==> config.mk <==
export PLATFORM = asap7
export DESIGN_NAME = rx_link_fault_ctrl
export DESIGN_NICKNAME = d
export VERILOG_FILES = /design/src/rtl/rx_link_fault_ctrl.sv
export SDC_FILE = /design/constraint.sdc
export NUM_CORES = 1
export LEC_CHECK = 0
export BUFFER_PORTS_ARGS = -buffer_cell BUFx4_ASAP7_75t_R
export CORE_ASPECT_RATIO = 0.7
export CORE_MARGIN = 2
export CORE_UTILIZATION = 49
export CORNER = TC
export CTS_CLUSTER_SIZE = 10
export DETAILED_ROUTE_END_ITERATION = 8
export GPL_TIMING_DRIVEN = 0
export MAX_ROUTING_LAYER = M5
export PLACE_DENSITY = 0.79
export SLEW_MARGIN = 15
export SYNTH_ARGS = -nofsm -noshare
export SYNTH_HDL_FRONTEND = slang
export SYNTH_SLANG_ARGS = --single-unit
==> constraint.sdc <==
# times in ps, capacitances in fF
create_clock -name rx_clk -period 339 [get_ports rx_clk]
set_input_delay 67.8 -clock rx_clk [delete_from_list [all_inputs] [get_ports rx_clk]]
set_output_delay 67.8 -clock rx_clk [all_outputs]
set_load 5 [all_outputs]
==> src/rtl/rx_link_fault_ctrl.sv <==
// rx_link_fault_ctrl
// Receive-side link fault controller for the 10G MAC (rx_clk domain, beside rx_mac).
// Watches XGMII receive columns for Local/Remote Fault ordered sets and tracks
// link fault state. From that state it gates the rx_mac receive enable at frame
// boundaries, asks the TX path for Remote Fault or Idle, and flags frames cut by
// a fault sequence.
//
// Ports
//   rx_clk            receive clock, one XGMII column per cycle
//   rx_rst            asynchronous active-high reset
//   in_xgmii_data     RXD, lane 0 in bits [7:0] (32-bit only)
//   in_xgmii_ctl      RXC, bit i flags lane i as control
//   out_link_fault    00 OK, 01 Local Fault, 10 Remote Fault
//   out_rx_enable     receive enable to rx_mac
//   out_tx_send_rf    TX path should send Remote Fault (we see Local Fault)
//   out_tx_send_idle  TX path should send Idle only (we see Remote Fault)
//   out_frame_abort   one-cycle pulse, frame in progress was cut by a fault column
//   out_fault_cnt     saturating count of OK -> fault transitions
//
// Link fault states
//   state   | meaning
//   LINK_OK | no fault declared; receive may be enabled at the next idle column
//   LINK_LF | Local Fault declared; receive disabled, TX sends Remote Fault
//   LINK_RF | Remote Fault declared; receive disabled, TX sends Idle
module rx_link_fault_ctrl #(
   parameter int XGMII_DATA_WIDTH = 32,
   parameter int XGMII_DATA_BYTES = 4,
   parameter int FAULT_SEQ_THRESH = 4,
   parameter int COL_WINDOW       = 128,
   parameter int CNT_WIDTH        = 16
) (
   input  logic                        rx_clk,
   input  logic                        rx_rst,
   input  logic [XGMII_DATA_WIDTH-1:0] in_xgmii_data,
   input  logic [XGMII_DATA_BYTES-1:0] in_xgmii_ctl,
   output logic [1:0]                  out_link_fault,
   output logic                        out_rx_enable,
   output logic                        out_tx_send_rf,
   output logic                        out_tx_send_idle,
   output logic                        out_frame_abort,
   output logic [CNT_WIDTH-1:0]        out_fault_cnt
);

   typedef enum logic [1:0] {
      LINK_OK = 2'b00,
      LINK_LF = 2'b01,
      LINK_RF = 2'b10
   } link_e;

   localparam int SEQ_W = $clog2(FAULT_SEQ_THRESH + 1);
   localparam int COL_W = $clog2(COL_WINDOW + 1);
   localparam logic [SEQ_W-1:0] SEQ_MAX = SEQ_W'(FAULT_SEQ_THRESH);
   localparam logic [COL_W-1:0] COL_MAX = COL_W'(COL_WINDOW);

   // column decode
   logic  col_fault;
   logic  col_start;
   logic  col_term;
   logic  col_idle;
   link_e col_type;

   // registered state
   link_e                link_q,      link_d;
   link_e                last_type_q, last_type_d;
   logic [SEQ_W-1:0]     seq_cnt_q,   seq_cnt_d;
   logic [COL_W-1:0]     col_cnt_q,   col_cnt_d;
   logic                 in_frame_q,  in_frame_d;
   logic                 abort_q,     abort_d;
   logic                 rx_en_q,     rx_en_d;
   logic [CNT_WIDTH-1:0] fault_cnt_q, fault_cnt_d;

   // Only sequence types 0x01 (LF) and 0x02 (RF) count; other 0x9C ordered
   // sets fall through as ordinary non-fault columns.
   always_comb begin
      col_fault = (in_xgmii_ctl == XGMII_DATA_BYTES'(1))
               && (in_xgmii_data[7:0]   == 8'h9C)
               && (in_xgmii_data[15:8]  == 8'h00)
               && (in_xgmii_data[23:16] == 8'h00)
               && ((in_xgmii_data[31:24] == 8'h01) || (in_xgmii_data[31:24] == 8'h02));
      col_type  = (in_xgmii_data[31:24] == 8'h02) ? LINK_RF : LINK_LF;
      col_start = in_xgmii_ctl[0] && (in_xgmii_data[7:0] == 8'hFB);
      col_idle  = (in_xgmii_ctl == '1) && (in_xgmii_data[7:0] != 8'hFB);
      col_term  = 1'b0;
      for (int i = 0; i < XGMII_DATA_BYTES; i++) begin
         if (in_xgmii_ctl[i] && (in_xgmii_data[8*i +: 8] == 8'hFD)) begin
            col_term = 1'b1;
         end
      end
   end

   always_ff @(posedge rx_clk or posedge rx_rst) begin
      if (rx_rst) begin
         link_q      <= LINK_OK;
         last_type_q <= LINK_LF;
         seq_cnt_q   <= '0;
         col_cnt_q   <= '0;
         in_frame_q  <= 1'b0;
         abort_q     <= 1'b0;
         rx_en_q     <= 1'b0;
         fault_cnt_q <= '0;
      end else begin
         link_q      <= link_d;
         last_type_q <= last_type_d;
         seq_cnt_q   <= seq_cnt_d;
         col_cnt_q   <= col_cnt_d;
         in_frame_q  <= in_frame_d;
         abort_q     <= abort_d;
         rx_en_q     <= rx_en_d;
         fault_cnt_q <= fault_cnt_d;
      end
   end

   always_comb begin
      link_d      = link_q;
      last_type_d = last_type_q;
      seq_cnt_d   = seq_cnt_q;
      col_cnt_d   = col_cnt_q;
      in_frame_d  = in_frame_q;
      abort_d     = 1'b0;
      rx_en_d     = rx_en_q;
      fault_cnt_d = fault_cnt_q;

      if (col_fault) begin
         // A fault column always wins over the window clear, even on the
         // column where the window would otherwise expire.
         col_cnt_d  = '0;
         in_frame_d = 1'b0;
         abort_d    = in_frame_q;
         if ((col_type == last_type_q) && (seq_cnt_q != '0)) begin
            if (seq_cnt_q != SEQ_MAX) begin
               seq_cnt_d = seq_cnt_q + SEQ_W'(1);
            end
         end else begin
            seq_cnt_d   = SEQ_W'(1);
            last_type_d = col_type;
         end
         // A type change while faulted restarts the count; the old fault
         // holds until the new type reaches threshold.
         if (seq_cnt_d == SEQ_MAX) begin
            link_d = col_type;
         end
      end else begin
         if (col_cnt_q != COL_MAX) begin
            col_cnt_d = col_cnt_q + COL_W'(1);
         end
         if (col_cnt_d == COL_MAX) begin
            seq_cnt_d = '0;
            link_d    = LINK_OK;
         end
         if (col_term) begin
            in_frame_d = 1'b0;
         end else if (col_start) begin
            in_frame_d = 1'b1;
         end
      end

      // Receive enable drops with the fault and only returns on an idle
      // column, so rx_mac never sees the tail of a frame.
      if (link_q == LINK_OK) begin
         if (link_d != LINK_OK) begin
            rx_en_d = 1'b0;
            if (fault_cnt_q != '1) begin
               fault_cnt_d = fault_cnt_q + CNT_WIDTH'(1);
            end
         end else if (col_idle) begin
            rx_en_d = 1'b1;
         end
      end
   end

   assign out_link_fault   = link_q;
   assign out_rx_enable    = rx_en_q;
   assign out_tx_send_rf   = (link_q == LINK_LF);
   assign out_tx_send_idle = (link_q == LINK_RF);
   assign out_frame_abort  = abort_q;
   assign out_fault_cnt    = fault_cnt_q;

endmodule

; Word-level counts from Yosys, hierarchy flattened
; Index checks and enable logic that the tools add are counted.
[word_totals]
ff_bits = 34
out_inout_bits = 22
wordCells = 76
[classes]
addsub = 3
n_eq_ne = 19
muxes = 22
bitwise_logic = 1
reduce_logical = 23
[ops]
columns = cell, count
row1 = $eq A8 B8 Y1 const B, 7
row2 = $mux W8, 3
row3 = $add A16 B1 Y16 const B, 1
row4 = $logic_not A8 Y1, 2
row5 = $ne A16 B16 Y1 const B, 1
row6 = $ne A8 B8 Y1 const B, 2
row7 = $mux W3, 5
row8 = $logic_and A1 B1 Y1, 11
row9 = $mux W1, 10
row10 = $add A8 B1 Y8 const B, 1
row11 = $eq A8 B1 Y1 const B, 1
row12 = $eq A8 B2 Y1 const B, 1
row13 = $mux W2, 4
row14 = $reduce_bool A2 Y1, 3
row15 = $reduce_bool A3 Y1, 2
row16 = $eq A4 B1 Y1 const B, 1
row17 = $eq A4 B4 Y1 const B, 1
row18 = $reduce_and A2 Y1, 2
row19 = $add A3 B1 Y3 const B, 1
row20 = $eq A3 B3 Y1 const B, 1
row21 = $ne A3 B3 Y1 const B, 1
row22 = $reduce_and A3 Y1, 1
row23 = $eq A2 B1 Y1 const B, 1
row24 = $eq A2 B2 Y1, 1
row25 = 4 further kinds, 4

; Longest topological paths before layout
; Gate-level depths: netlist (run 1).
[logic_depth]
word_depth = 12
depth_mapped = 7
ltp_nobuf = 6

; Worst setup path after synthesis (run 1)
; OpenSTA, ideal clock, no wires.
[synth_timing]
kind = input to register
startpoint = input port in_xgmii_data[26]
endpoint = register fault_cnt_q[2] (netlist: out_fault_cnt[2])
setup_ps = 27.9
t_arrival_ps = 325.4
required_time_ps = 311.1
setup_slack_ps = -14.3
cell_stages = 7
cell_sequence = OR4x1 OR5x1 OR3x2 OR4x1 BUFx6f OR4x1 XNOR2x1
[synth_between]
elab_chain_len = 11
elab_cells_between_ends = 14
cone_classes = 4 x eq/ne / 5 x mux / 5 x reduce/logical
[synth_rtl]
columns = element, line
row1 = start: declaration, 34  ; input logic [XGMII_DATA_WIDTH-1:0] in_xgmii_data,
row2 = $eq A8 B2 Y1, "79, 80"
row3 = $mux W2, 80  ; col_type = (in_xgmii_data[31:24] == 8'h02) ? LINK_RF : LINK_LF;
row4 = $eq A2 B2 Y1, 129  ; if ((col_type == last_type_q) && (seq_cnt_q != '0)) begin
row5 = $logic_and A1 B1 Y1, 129
row6 = $mux W3, 129
row7 = $mux W3, 123  ; if (col_fault) begin
row8 = $eq A3 B3 Y1, 139  ; if (seq_cnt_d == SEQ_MAX) begin
row9 = $mux W2, 139
row10 = $mux W2 *, 123
row11 = $reduce_bool A2 Y1 *, 160  ; if (link_d != LINK_OK) begin
row12 = $reduce_and A3 Y1 (no line) *, --
row13 = end signal: assignment, 109  ; fault_cnt_q <= fault_cnt_d;
row14 = end: declaration, 70  ; logic [CNT_WIDTH-1:0] fault_cnt_q, fault_cnt_d;
; Every way passes the cells marked *; elsewhere a longest branch is shown, timed or not. The select of a mux whose other input is x is not followed.
; A chain may end at the register's enable or synchronous reset.

; Worst setup path after layout (run 1)
[layout_timing]
startpoint = input port in_xgmii_data[28]
endpoint = register fault_cnt_q[12] (netlist: out_fault_cnt[12])
; Same word-level chain as after synthesis.

==> flow_metrics.py, run 1 <==
metrics = {
    "global_routing": {
        "first_pass_grt_wire_length_mm": 1.084,
        "m4_usage_pct": 2.417,
        "gr-usage-m3_pct": 11.31,
        "grt.m2_usage_pct": 12.54,
        "globalRouteOverflowTotal": 0,
        "grt_busiest_layer": "M2",
        "global_route.usage.total_pct": 7.807,
        "grt_pass1_vias": 2230,
        "grt_start_max_net_pins": 15,
    },
    "sta": {
        "maxSlewHeadroom_pct": 76.41,
        "setup_viol": 0,
        "slew_violations": 0,
        "timing.final.crit_share_pct": 98.16,
        "finalHoldWorstSlack_ps": 33.06,
        "timing_hold_violations_final": 0,
        "fin_crit_ps": 332.8,
        "tns_ps": 0,
        "timing.clock.skew_ps": 4.407,
        "fmax_mhz": 3005,
        "worst_pin_slew_ps": 75.49,
    },
    "power_and_ir_drop": {
        "swShare_pct": 27.55,
        "power_share_of_the_sequential_group_pct": 41.4,
        "intPower_uw": 132.4,
        "power_frac_comb_pct": 13.5,
        "pwr-share-clk_pct": 45.2,
        "p_sw_uw": 50.36,
        "pwr_density_cell_nw_per_um2": 4585,
        "power.ir.vdd_worst_uv": 2209,
        "leakagePower_uw": 0.03581,
        "power_uw": 182.8,
    },
    "worst_setup_path": {
        "data_arrival_time_of_the_worst_path_ps": 367,
        "critical_path.endpoint_type": "flip-flop",
        "crit_fanout": 10,
        "worstSetupStartpointType": "primary input",
        "setup.worst_path.class": "primary input to flip-flop",
        "critPathRequiredTime_ps": 373,
        "ff2ff_path_depth": 7,
    },
    "drt": {
        "ant_nets": 0,
        "drt_drc_violations_left": 0,
        "final_wirelength_microns": 680,
        "detailroute.via_count": 2334,
        "routed_wire_length_per_instance_microns": 1.873,
        "detailedRoute.firstIterationViolations": 67,
        "viasPerCell": 6.430,
        "number_of_iterations_in_the_first_detailed_routing_pass": 3,
    },
    "synth": {
        "top_ff_cell_synth": "DFFASRHQNx1",
        "synth_top_cell_area_share_pct": 43.78,
        "ys_top_cells_by_count": "36 x INVx1, 34 x DFFASRHQNx1, 15 x OR4x1",
        "async_reset_ff_share_pct": 100.0,
        "syn_area_per_cell_sq_um": 0.1402,
        "synth_area_leader_cell": "DFFASRHQNx1",
        "synth_top_cells_by_area": "DFFASRHQNx1 44%, INVx1 5.3%, OR4x1 5.2%, XNOR2x1 4.8%, OR3x1 4.2%",
        "syn_area_sq_um": 29.44,
        "ys_seq_elements": 34,
        "yosys.cell_types.count": 29,
        "post_synth_inst_count": 210,
        "yosysSeqAreaShare_pct": 43.78,
        "synth.most_common_cell": "INVx1",
        "yosysWarningCount": 1,
    },
    "placement": {
        "globalplace.congestion": 0.6334,
        "dpl.hpwl_microns": 569.6,
        "portBuffers": 59,
    },
    "clock_tree": {
        "h_tree_depth_reported_by_cts": 2,
        "numCtsBuffers": 5,
        "maximum_clock_insertion_buffer_count": 2,
        "clk-insertion-delay-late_ps": 51,
        "cts.reportedPaths.clkPinSlew_ps": 31,
        "cts-root-buf": "BUFx2",
        "number_of_clock_sinks": 34,
        "cts_hold_repair.buffers": 0,
        "clock_tree_from_tritoncts": "done",
    },
    "die": {
        "dieArea_sq_um": 139.1,
        "fp.dieW_microns": 13.26,
        "design.portCount": 60,
        "chipHeight_microns": 10.49,
        "num_rows": 23,
        "core_sq_um": 57.01,
        "initial_core_utilization_pct": 51.64,
    },
    "flow_run": {
        "cap_violations": 0,
    },
    "layout": {
        "layout_area_growth_over_synthesis_pct": 35.41,
        "drive_above_1_share_pct": 33.75,
        "num_antenna_cells": 0,
        "finalNetCount": 354,
    },
    "worst_hold_path": {
        "hp-class": "primary input to async pin",
    },
    "run_status": {
        "outcome": "complete, no violations",
    },
}
==> power groups by stage <==
stage                     Combinational, uW  Clock, uW  Sequential (uW)
after global placement                 23.2          0             78.3
after CTS                              24.5       83.0             75.6
after floorplan                        8.63          0             78.2
after detailed placement               24.4          0             78.3
after global routing                   26.0       86.8             75.6
final                                  24.6       82.6             75.6
==> routing by layer <==
metal / vias to the layer above / wire length, microns
M5: 0 / 64
M6: 0 / 0
M1: 895 / -
M2: 1205 / 216
M4: 59 / 79
M3: 175 / 319
M7: - / 0
==> cell families after synthesis <==
group	after synthesis	share of synthesized area, %
AO/OA/AOI/OAI	20	7.628
XOR/XNOR	17	9.658
flip-flops	34	43.78
buffers and inverters	39	6.340
other	1	0.1486
AND/OR/NAND/NOR	99	32.44
==> flip-flops by register name, indices dropped and copies added (netlist names) <==
signal           flops
col_cnt_q            8
seq_cnt_q            3
out_rx_enable        1
out_link_fault       2
in_frame_q           1
out_frame_abort      1
last_type_q          2
out_fault_cnt       16
==> what timing repair did <==
item	CTS	global route
endpoints found under the setup margin	10	10
resized for setup	0	0
pin swaps	0	1
setup buffers	1	4
==> stage by stage <==
stage                     worst slack (ps)  cell area, sq um  std cells  utilization [%]
after global routing                -2.259             39.86        363            69.92
after floorplan                     -8.764             30.88        243                -
final                                6.225             39.86        363            69.92
after detailed placement            -49.55             38.53        350            67.60
after CTS                            2.045             39.51        359            69.31
after global placement              -48.27             38.24        348            67.08
==> critical path, cell delays in order <==
cell and delay, ps:
BUFx4 24, OR4x1 45, OR5x1 41, OR3x2 41
OR4x1 55, BUFx6f 30, OR3x1 31, XNOR2x2 29
==> worst paths after layout <==
path	to	startpoint	slack, ps
max in group asynchronous	last_type_q[0]	rx_rst	199
min in group rx_clk	in_frame_q	in_xgmii_ctl[0]	44
setup / recovery	out_fault_cnt[12]	in_xgmii_data[28]	6
hold reg to reg	out_rx_enable	out_rx_enable	59
setup reg to reg	out_fault_cnt[1]	out_fault_cnt[2]	7
hold / removal	col_cnt_q[3]	rx_rst	33
==> area by class of cell <==
class | count | area (sq um)
buffer | 3 | 0.2916
tie | 34 | 1.487
sequential | 34 | 12.89
inverter | 36 | 1.575
timing repair buffer | 66 | 6.751
clock buffer | 8 | 0.8894
fill | 302 | 17.15
tap | 46 | 1.341
multi-input combinational | 136 | 14.64
==> placed cells by master, fill, tap and decap left out, types with 10 or more instances in the layout <==
cell type    instances
AND3x1              11
DFFASRHQNx1         34
OR3x1               14
BUFx4               59
OR4x1               15
AND4x1              11
TIEHIx1             34
INVx1               36
AND2x2              10
No activity file was read; power rests on OpenSTA's default activity.
==> run 2: changes to the inputs <==
--- a/config.mk
+++ b/config.mk
@@ -8,13 +8,13 @@
 export BUFFER_PORTS_ARGS = -buffer_cell BUFx4_ASAP7_75t_R
 export CORE_ASPECT_RATIO = 0.7
 export CORE_MARGIN = 2
-export CORE_UTILIZATION = 49
+export CORE_UTILIZATION = 50
 export CORNER = TC
 export CTS_CLUSTER_SIZE = 10
 export DETAILED_ROUTE_END_ITERATION = 8
 export GPL_TIMING_DRIVEN = 0
 export MAX_ROUTING_LAYER = M5
-export PLACE_DENSITY = 0.79
+export PLACE_DENSITY = 0.78
 export SLEW_MARGIN = 15
 export SYNTH_ARGS = -nofsm -noshare
 export SYNTH_HDL_FRONTEND = slang
==> constraint.sdc (replaced) <==
# times in ps, capacitances in fF
create_clock -name rx_clk -period 361 [get_ports rx_clk]
set_input_delay 72.2 -clock rx_clk [delete_from_list [all_inputs] [get_ports rx_clk]]
set_output_delay 72.2 -clock rx_clk [all_outputs]
set_load 5 [all_outputs]
==> run 2 against run 1 <==
  * Design area decreased by 1.3%
  * Via count decreased by 0.47%
  * Sequential cell count unchanged
  * Clock skew increased by 0.40 ps
  * Register-to-register slack improved by 6 ps
  * First-iteration DRC count increased by 18%
  * Core utilization decreased by 0.073 points
  * Cell count decreased by 1.4%
  * Global-route usage decreased by 0.055 points
  * Hold slack improved by 4.3 ps
  * Largest cell class unchanged
==> flow_metrics.py, run 2 (synthesized netlist as in run 1, its figures left out) <==
metrics = {
    "drt": {
        "detailedRoute.firstIterationViolations": 79,
        "number_of_iterations_in_the_first_detailed_routing_pass": 2,
        "routed_wire_length_per_instance_microns": 1.838,
        "detailroute.via_count": 2323,
        "viasPerCell": 6.489,
        "ant_nets": 0,
        "drt_drc_violations_left": 0,
        "final_wirelength_microns": 658,
    },
    "worst_setup_path": {
        "worstSetupStartpointType": "flip-flop",
        "critPathSlowestCell": "DFFASRHQNx1",
        "critPathRequiredTime_ps": 398,
        "critPathMostFrequentCell": "OR4x1",
        "setup.worst_path.class": "flip-flop to flip-flop",
        "data_arrival_time_of_the_worst_path_ps": 385,
        "crit_fanout": 10,
        "critical_path.endpoint_type": "flip-flop",
        "worstPathCellList": "OR4x1, OR5x1, NOR2x1, OR4x1, BUFx6f, OR3x1, XNOR2x1",
        "slowest_delay_ps": 84,
    },
    "sta": {
        "fmax_mhz": 2876,
        "tns_ps": 0,
        "slew_violations": 0,
        "maxSlewHeadroom_pct": 75.86,
        "rsz0062_at_grt": "no",
        "timing.clock.skew_ps": 4.811,
        "worst_pin_slew_ps": 77.25,
        "setup_viol": 0,
        "fin_crit_ps": 347.8,
        "post-route-worst-setup-slack_ps": 13.24,
        "timing.final.crit_share_pct": 96.33,
        "timing_hold_violations_final": 0,
        "finalHoldWorstSlack_ps": 37.39,
    },
    "layout": {
        "num_antenna_cells": 0,
        "commonest_cells_after_routing_fill_and_taps_aside": "59 x BUFx4, 36 x INVx1, 34 x DFFASRHQNx1, 34 x TIEHIx1, 15 x OR4x1",
        "layout.cell_area.non_filler_sq_um": 39.35,
        "nFillCells": 333,
        "final_std_cells_w_o_fill": 358,
        "layout_area_growth_over_synthesis_pct": 33.68,
        "drive_above_1_share_pct": 32.69,
        "largest_register_ffs": 16,
        "finalNetCount": 349,
        "mostFrequentLayoutCell": "BUFx4",
    },
    "clock_tree": {
        "cts.repair_timing.setup_buffer_count": 0,
        "numCtsBuffers": 5,
        "clk-insertion-delay-late_ps": 51,
        "postcts_resize_cnt": 0,
        "h_tree_depth_reported_by_cts": 2,
        "maximum_clock_insertion_buffer_count": 2,
        "clock_tree_from_tritoncts": "done",
        "cts_hold_repair.buffers": 0,
        "cts.reportedPaths.clkPinSlew_ps": 32,
        "number_of_clock_sinks": 34,
        "cts-root-buf": "BUFx2",
    },
    "placement": {
        "globalplace.congestion": 0.6410,
        "dp_cells": 350,
        "dpl.hpwl_microns": 556.7,
        "placed_area_sq_um": 38.53,
        "post-place-ws_ps": -40.64,
        "portBuffers": 59,
    },
    "flow_run": {
        "cap_violations": 0,
    },
    "power_and_ir_drop": {
        "intPower_uw": 120.1,
        "leakagePower_uw": 0.03468,
        "pwr-share-clk_pct": 43.8,
        "power_frac_comb_pct": 13.8,
        "pwr_density_cell_nw_per_um2": 4252,
        "power.ir.vdd_worst_uv": 2043,
        "p_sw_uw": 47.18,
        "power_share_of_the_sequential_group_pct": 42.4,
        "swShare_pct": 28.20,
    },
    "die": {
        "core_sq_um": 56.34,
        "design.portCount": 60,
        "chipHeight_microns": 10.42,
        "initial_core_utilization_pct": 52.25,
        "dieArea_sq_um": 137.2,
        "fp.dieW_microns": 13.17,
        "num_rows": 23,
    },
    "global_routing": {
        "m4_usage_pct": 2.630,
        "grt_pass1_vias": 2263,
        "gr-usage-m3_pct": 10.76,
        "grt_start_max_net_pins": 15,
        "first_pass_grt_wire_length_mm": 1.071,
        "global_route.usage.total_pct": 7.752,
        "grt.m2_usage_pct": 12.64,
        "grt_busiest_layer": "M2",
        "globalRouteOverflowTotal": 0,
    },
    "run_status": {
        "outcome": "complete, no violations",
    },
    "worst_hold_path": {
        "hp-class": "primary input to async pin",
    },
}
-- run 2: cell types whose count changed in the layout (fill, tap and decap cells not counted) --
cell	before	now
BUFx3	5	0
BUFx10	0	1
BUFx2	7	8
BUFx8	3	1
-- run 2: layer usage --
metal / vias to the layer above / routed length [microns]
M1: 883 / -
M2: 1206 / 232
M3: 175 / 294
M4: 59 / 67
M5: 0 / 64
M6: 0 / 0
M7: - / 0
-- run 2: stage by stage --
| step | power [uW] | utilization (%) |
|---|---|---|
| floorplan | 81.54 | - |
| global placement | 95.36 | 67.88 |
| detailed placement | 96.46 | 68.40 |
| CTS | 168.2 | 69.85 |
| global route | 173.1 | 69.85 |
| finish | 167.3 | 69.85 |
-- run 2: final timing paths --
path	start	slack, ps	endpoint	cells past startpoint
min in group rx_clk	in_xgmii_ctl[0]	49	in_frame_q	3
max in group asynchronous	rx_rst	216	last_type_q[0]	4
max	out_fault_cnt[0]	13	out_fault_cnt[1]	7
max reg2reg	out_fault_cnt[0]	13	out_fault_cnt[1]	7
min reg2reg	in_frame_q	60	in_frame_q	1
min	rx_rst	37	out_fault_cnt[12]	2
-- run 2: cell type report --
type | instances | area (sq um) | share of cell area [%]
inverters | 36 | 1.575 | 4.001
well taps | 46 | 1.341 | 3.409
tie cells | 34 | 1.487 | 3.779
plain buffers | 3 | 0.2916 | 0.7410
clock buffers | 8 | 0.8165 | 2.075
multi-input cells | 136 | 14.64 | 37.20
flip-flops and latches | 34 | 12.89 | 32.75
repair buffers | 61 | 6.313 | 16.04
-- run 2: critical path, delay by kind of cell (launching register included) --
kind                      cells  cell delay (ps)
xor gates and xnor gates      1               23
and+or+nand+nor               5              195
DFF                           1               84
buffers and inverters         1               28
-- run 2: power groups by stage --
stage / sequential (uW) / combinational [uW] / clock (uW)
after floorplan: 73.4 / 8.11 / 0
after global placement: 73.5 / 21.8 / 0
after detailed placement: 73.5 / 23.0 / 0
after CTS: 71.0 / 23.0 / 74.2
after global routing: 71.0 / 24.4 / 77.8
final: 71.0 / 23.1 / 73.3
==> run 3: changes to the inputs <==
--- a/config.mk
+++ b/config.mk
@@ -7,7 +7,6 @@
 export LEC_CHECK = 0
 export BUFFER_PORTS_ARGS = -buffer_cell BUFx4_ASAP7_75t_R
 export CORE_ASPECT_RATIO = 0.7
-export CORE_MARGIN = 2
 export CORE_UTILIZATION = 50
 export CORNER = TC
 export CTS_CLUSTER_SIZE = 10
@@ -15,6 +14,7 @@
 export GPL_TIMING_DRIVEN = 0
 export MAX_ROUTING_LAYER = M5
 export PLACE_DENSITY = 0.78
+export RECOVER_POWER = 50
 export SLEW_MARGIN = 15
 export SYNTH_ARGS = -nofsm -noshare
 export SYNTH_HDL_FRONTEND = slang
==> run 3 against run 2 <==
  * Clock power down 1%
  * Worst setup slack got worse by 0.90 ps
  * Count of clock-buffer cells in the layout is the same
  * Fmax down 0.26%
  * Combinational power decreased by 4%
==> flow_metrics.py, run 3 (synthesized netlist as in run 1, its figures left out) <==
metrics = {
    "worst_setup_path": {
        "data_arrival_time_of_the_worst_path_ps": 385,
        "critPathSlowestCell": "DFFASRHQNx1",
        "crit_fanout": 10,
        "setup.worst_path.class": "flip-flop to flip-flop",
        "worstPathCellList": "OR4x1, OR5x1, NOR2x1, OR4x1, BUFx6f, OR3x1, XNOR2x1",
        "slowest_delay_ps": 80,
        "critPathRequiredTime_ps": 398,
        "timing.critical_path.buf_inv": 1,
        "crit_family": "simple AND/OR/NAND/NOR gates",
        "critPathMostFrequentCell": "OR4x1",
        "worstSetupStartpointType": "flip-flop",
        "critical_path.endpoint_type": "flip-flop",
    },
    "placement": {
        "portBuffers": 59,
        "globalplace.congestion": 0.6364,
        "dpl.hpwl_microns": 484.1,
    },
    "sta": {
        "timing.final.crit_share_pct": 96.58,
        "tns_ps": 0,
        "rsz0062_at_grt": "no",
        "worst_pin_slew_ps": 286.7,
        "finalHoldWorstSlack_ps": 49.01,
        "timing.clock.skew_ps": 4.950,
        "maxSlewHeadroom_pct": 10.42,
        "fin_crit_ps": 348.7,
        "fmax_mhz": 2868,
        "timing_hold_violations_final": 0,
        "slew_violations": 0,
        "setup_viol": 0,
    },
    "die": {
        "initial_core_utilization_pct": 51.94,
        "dieArea_sq_um": 94.04,
        "design.portCount": 60,
        "num_rows": 23,
        "core_sq_um": 56.67,
        "fp.dieW_microns": 11.17,
        "chipHeight_microns": 8.419,
    },
    "clock_tree": {
        "clk-insertion-delay-late_ps": 51,
        "cts-root-buf": "BUFx2",
        "cts_hold_repair.buffers": 0,
        "cts.reportedPaths.clkPinSlew_ps": 31,
        "number_of_clock_sinks": 34,
        "h_tree_depth_reported_by_cts": 2,
        "numCtsBuffers": 5,
        "maximum_clock_insertion_buffer_count": 2,
        "clock_tree_from_tritoncts": "done",
    },
    "power_and_ir_drop": {
        "pwr_density_cell_nw_per_um2": 4228,
        "power.ir.vdd_worst_uv": 2063,
        "leakagePower_uw": 0.03447,
    },
    "global_routing": {
        "grt_start_max_net_pins": 35,
        "grt_pass1_vias": 2172,
        "globalRouteOverflowTotal": 0,
        "global_route.usage.total_pct": 10.50,
        "first_pass_grt_wire_length_microns": 970,
    },
    "drt": {
        "detailroute.via_count": 2345,
        "routed_wire_length_per_instance_microns": 1.675,
        "detailedRoute.firstIterationViolations": 60,
        "viasPerCell": 6.569,
        "ant_nets": 0,
        "drt_drc_violations_left": 0,
        "number_of_iterations_in_the_first_detailed_routing_pass": 4,
        "final_wirelength_microns": 598,
    },
    "flow_run": {
        "cap_violations": 0,
    },
    "run_status": {
        "outcome": "complete, no violations",
    },
    "layout": {
        "commonest_cells_after_routing_fill_and_taps_aside": "59 x BUFx4, 36 x INVx1, 34 x DFFASRHQNx1, 34 x TIEHIx1, 15 x OR4x1",
        "final_core_occ_pct": 69.08,
        "num_antenna_cells": 0,
        "drive_above_1_share_pct": 32.48,
        "nFillCells": 310,
        "finalNetCount": 348,
        "mostFrequentLayoutCell": "BUFx4",
        "largest_register_ffs": 16,
        "layout_area_growth_over_synthesis_pct": 32.99,
    },
    "worst_hold_path": {
        "hp-class": "primary input to flip-flop",
    },
}
[run 3: per-layer routing]
metal	global-route usage (%)	routed length, microns	up-vias
M7	-	0	-
M6	-	0	0
M5	3.029	47	0
M4	2.930	61	61
M3	14.10	262	176
M2	19.76	227	1225
M1	-	-	883
[run 3: per-stage QoR]
step                      total power [uW]  std cells  cell area, sq um  worst slack (ps)
after floorplan                      81.54        243             30.88             3.306
after global placement               95.39        348             38.24            -39.81
after detailed placement             95.55        348             38.26            -40.25
after CTS                            167.3        356             39.07             11.66
after global routing                 172.5        357             39.15             3.656
final                                165.5        357             39.15             12.34
[run 3: area by class of cell]
class | instances | area, sq um | area share, %
flip-flops and latches | 34 | 12.89 | 32.92
repair buffers | 60 | 6.109 | 15.61
plain buffers | 3 | 0.2916 | 0.7449
tie cells | 34 | 1.487 | 3.799
clock buffers | 8 | 0.8165 | 2.086
well taps | 46 | 1.341 | 3.426
multi-input cells | 136 | 14.64 | 37.39
inverters | 36 | 1.575 | 4.022
[run 3: worst min-delay path, stage by stage]
cell     delay (ps)
BUFx4            23
NAND2x1          13
AOI21x1           9
[run 3: final timing paths]
kind | startpoint | endpoint | slack, ps | depth (start not counted)
max | out_fault_cnt[0] | out_fault_cnt[1] | 12 | 7
min | in_xgmii_ctl[0] | in_frame_q | 49 | 3
max reg2reg | out_fault_cnt[0] | out_fault_cnt[1] | 12 | 7
min reg2reg | in_frame_q | in_frame_q | 59 | 1
max in group asynchronous | rx_rst | last_type_q[0] | 151 | 2
min in group asynchronous | rx_rst | out_fault_cnt[12] | 97 | 2
[run 3: power by group]
group	switching, uW	total (uW)	internal (uW)
Sequential	0.785	71.1	70.3
Clock	34.8	72.3	37.5
Combinational	10.5	22.1	11.6
Total	46.1	166	119
[run 3: repair_timing]
action	in CTS	in global routing
setup endpoints to repair	0	1
gates resized for setup	0	0
setup buffers	0	1
endpoints found under the hold margin	0	0
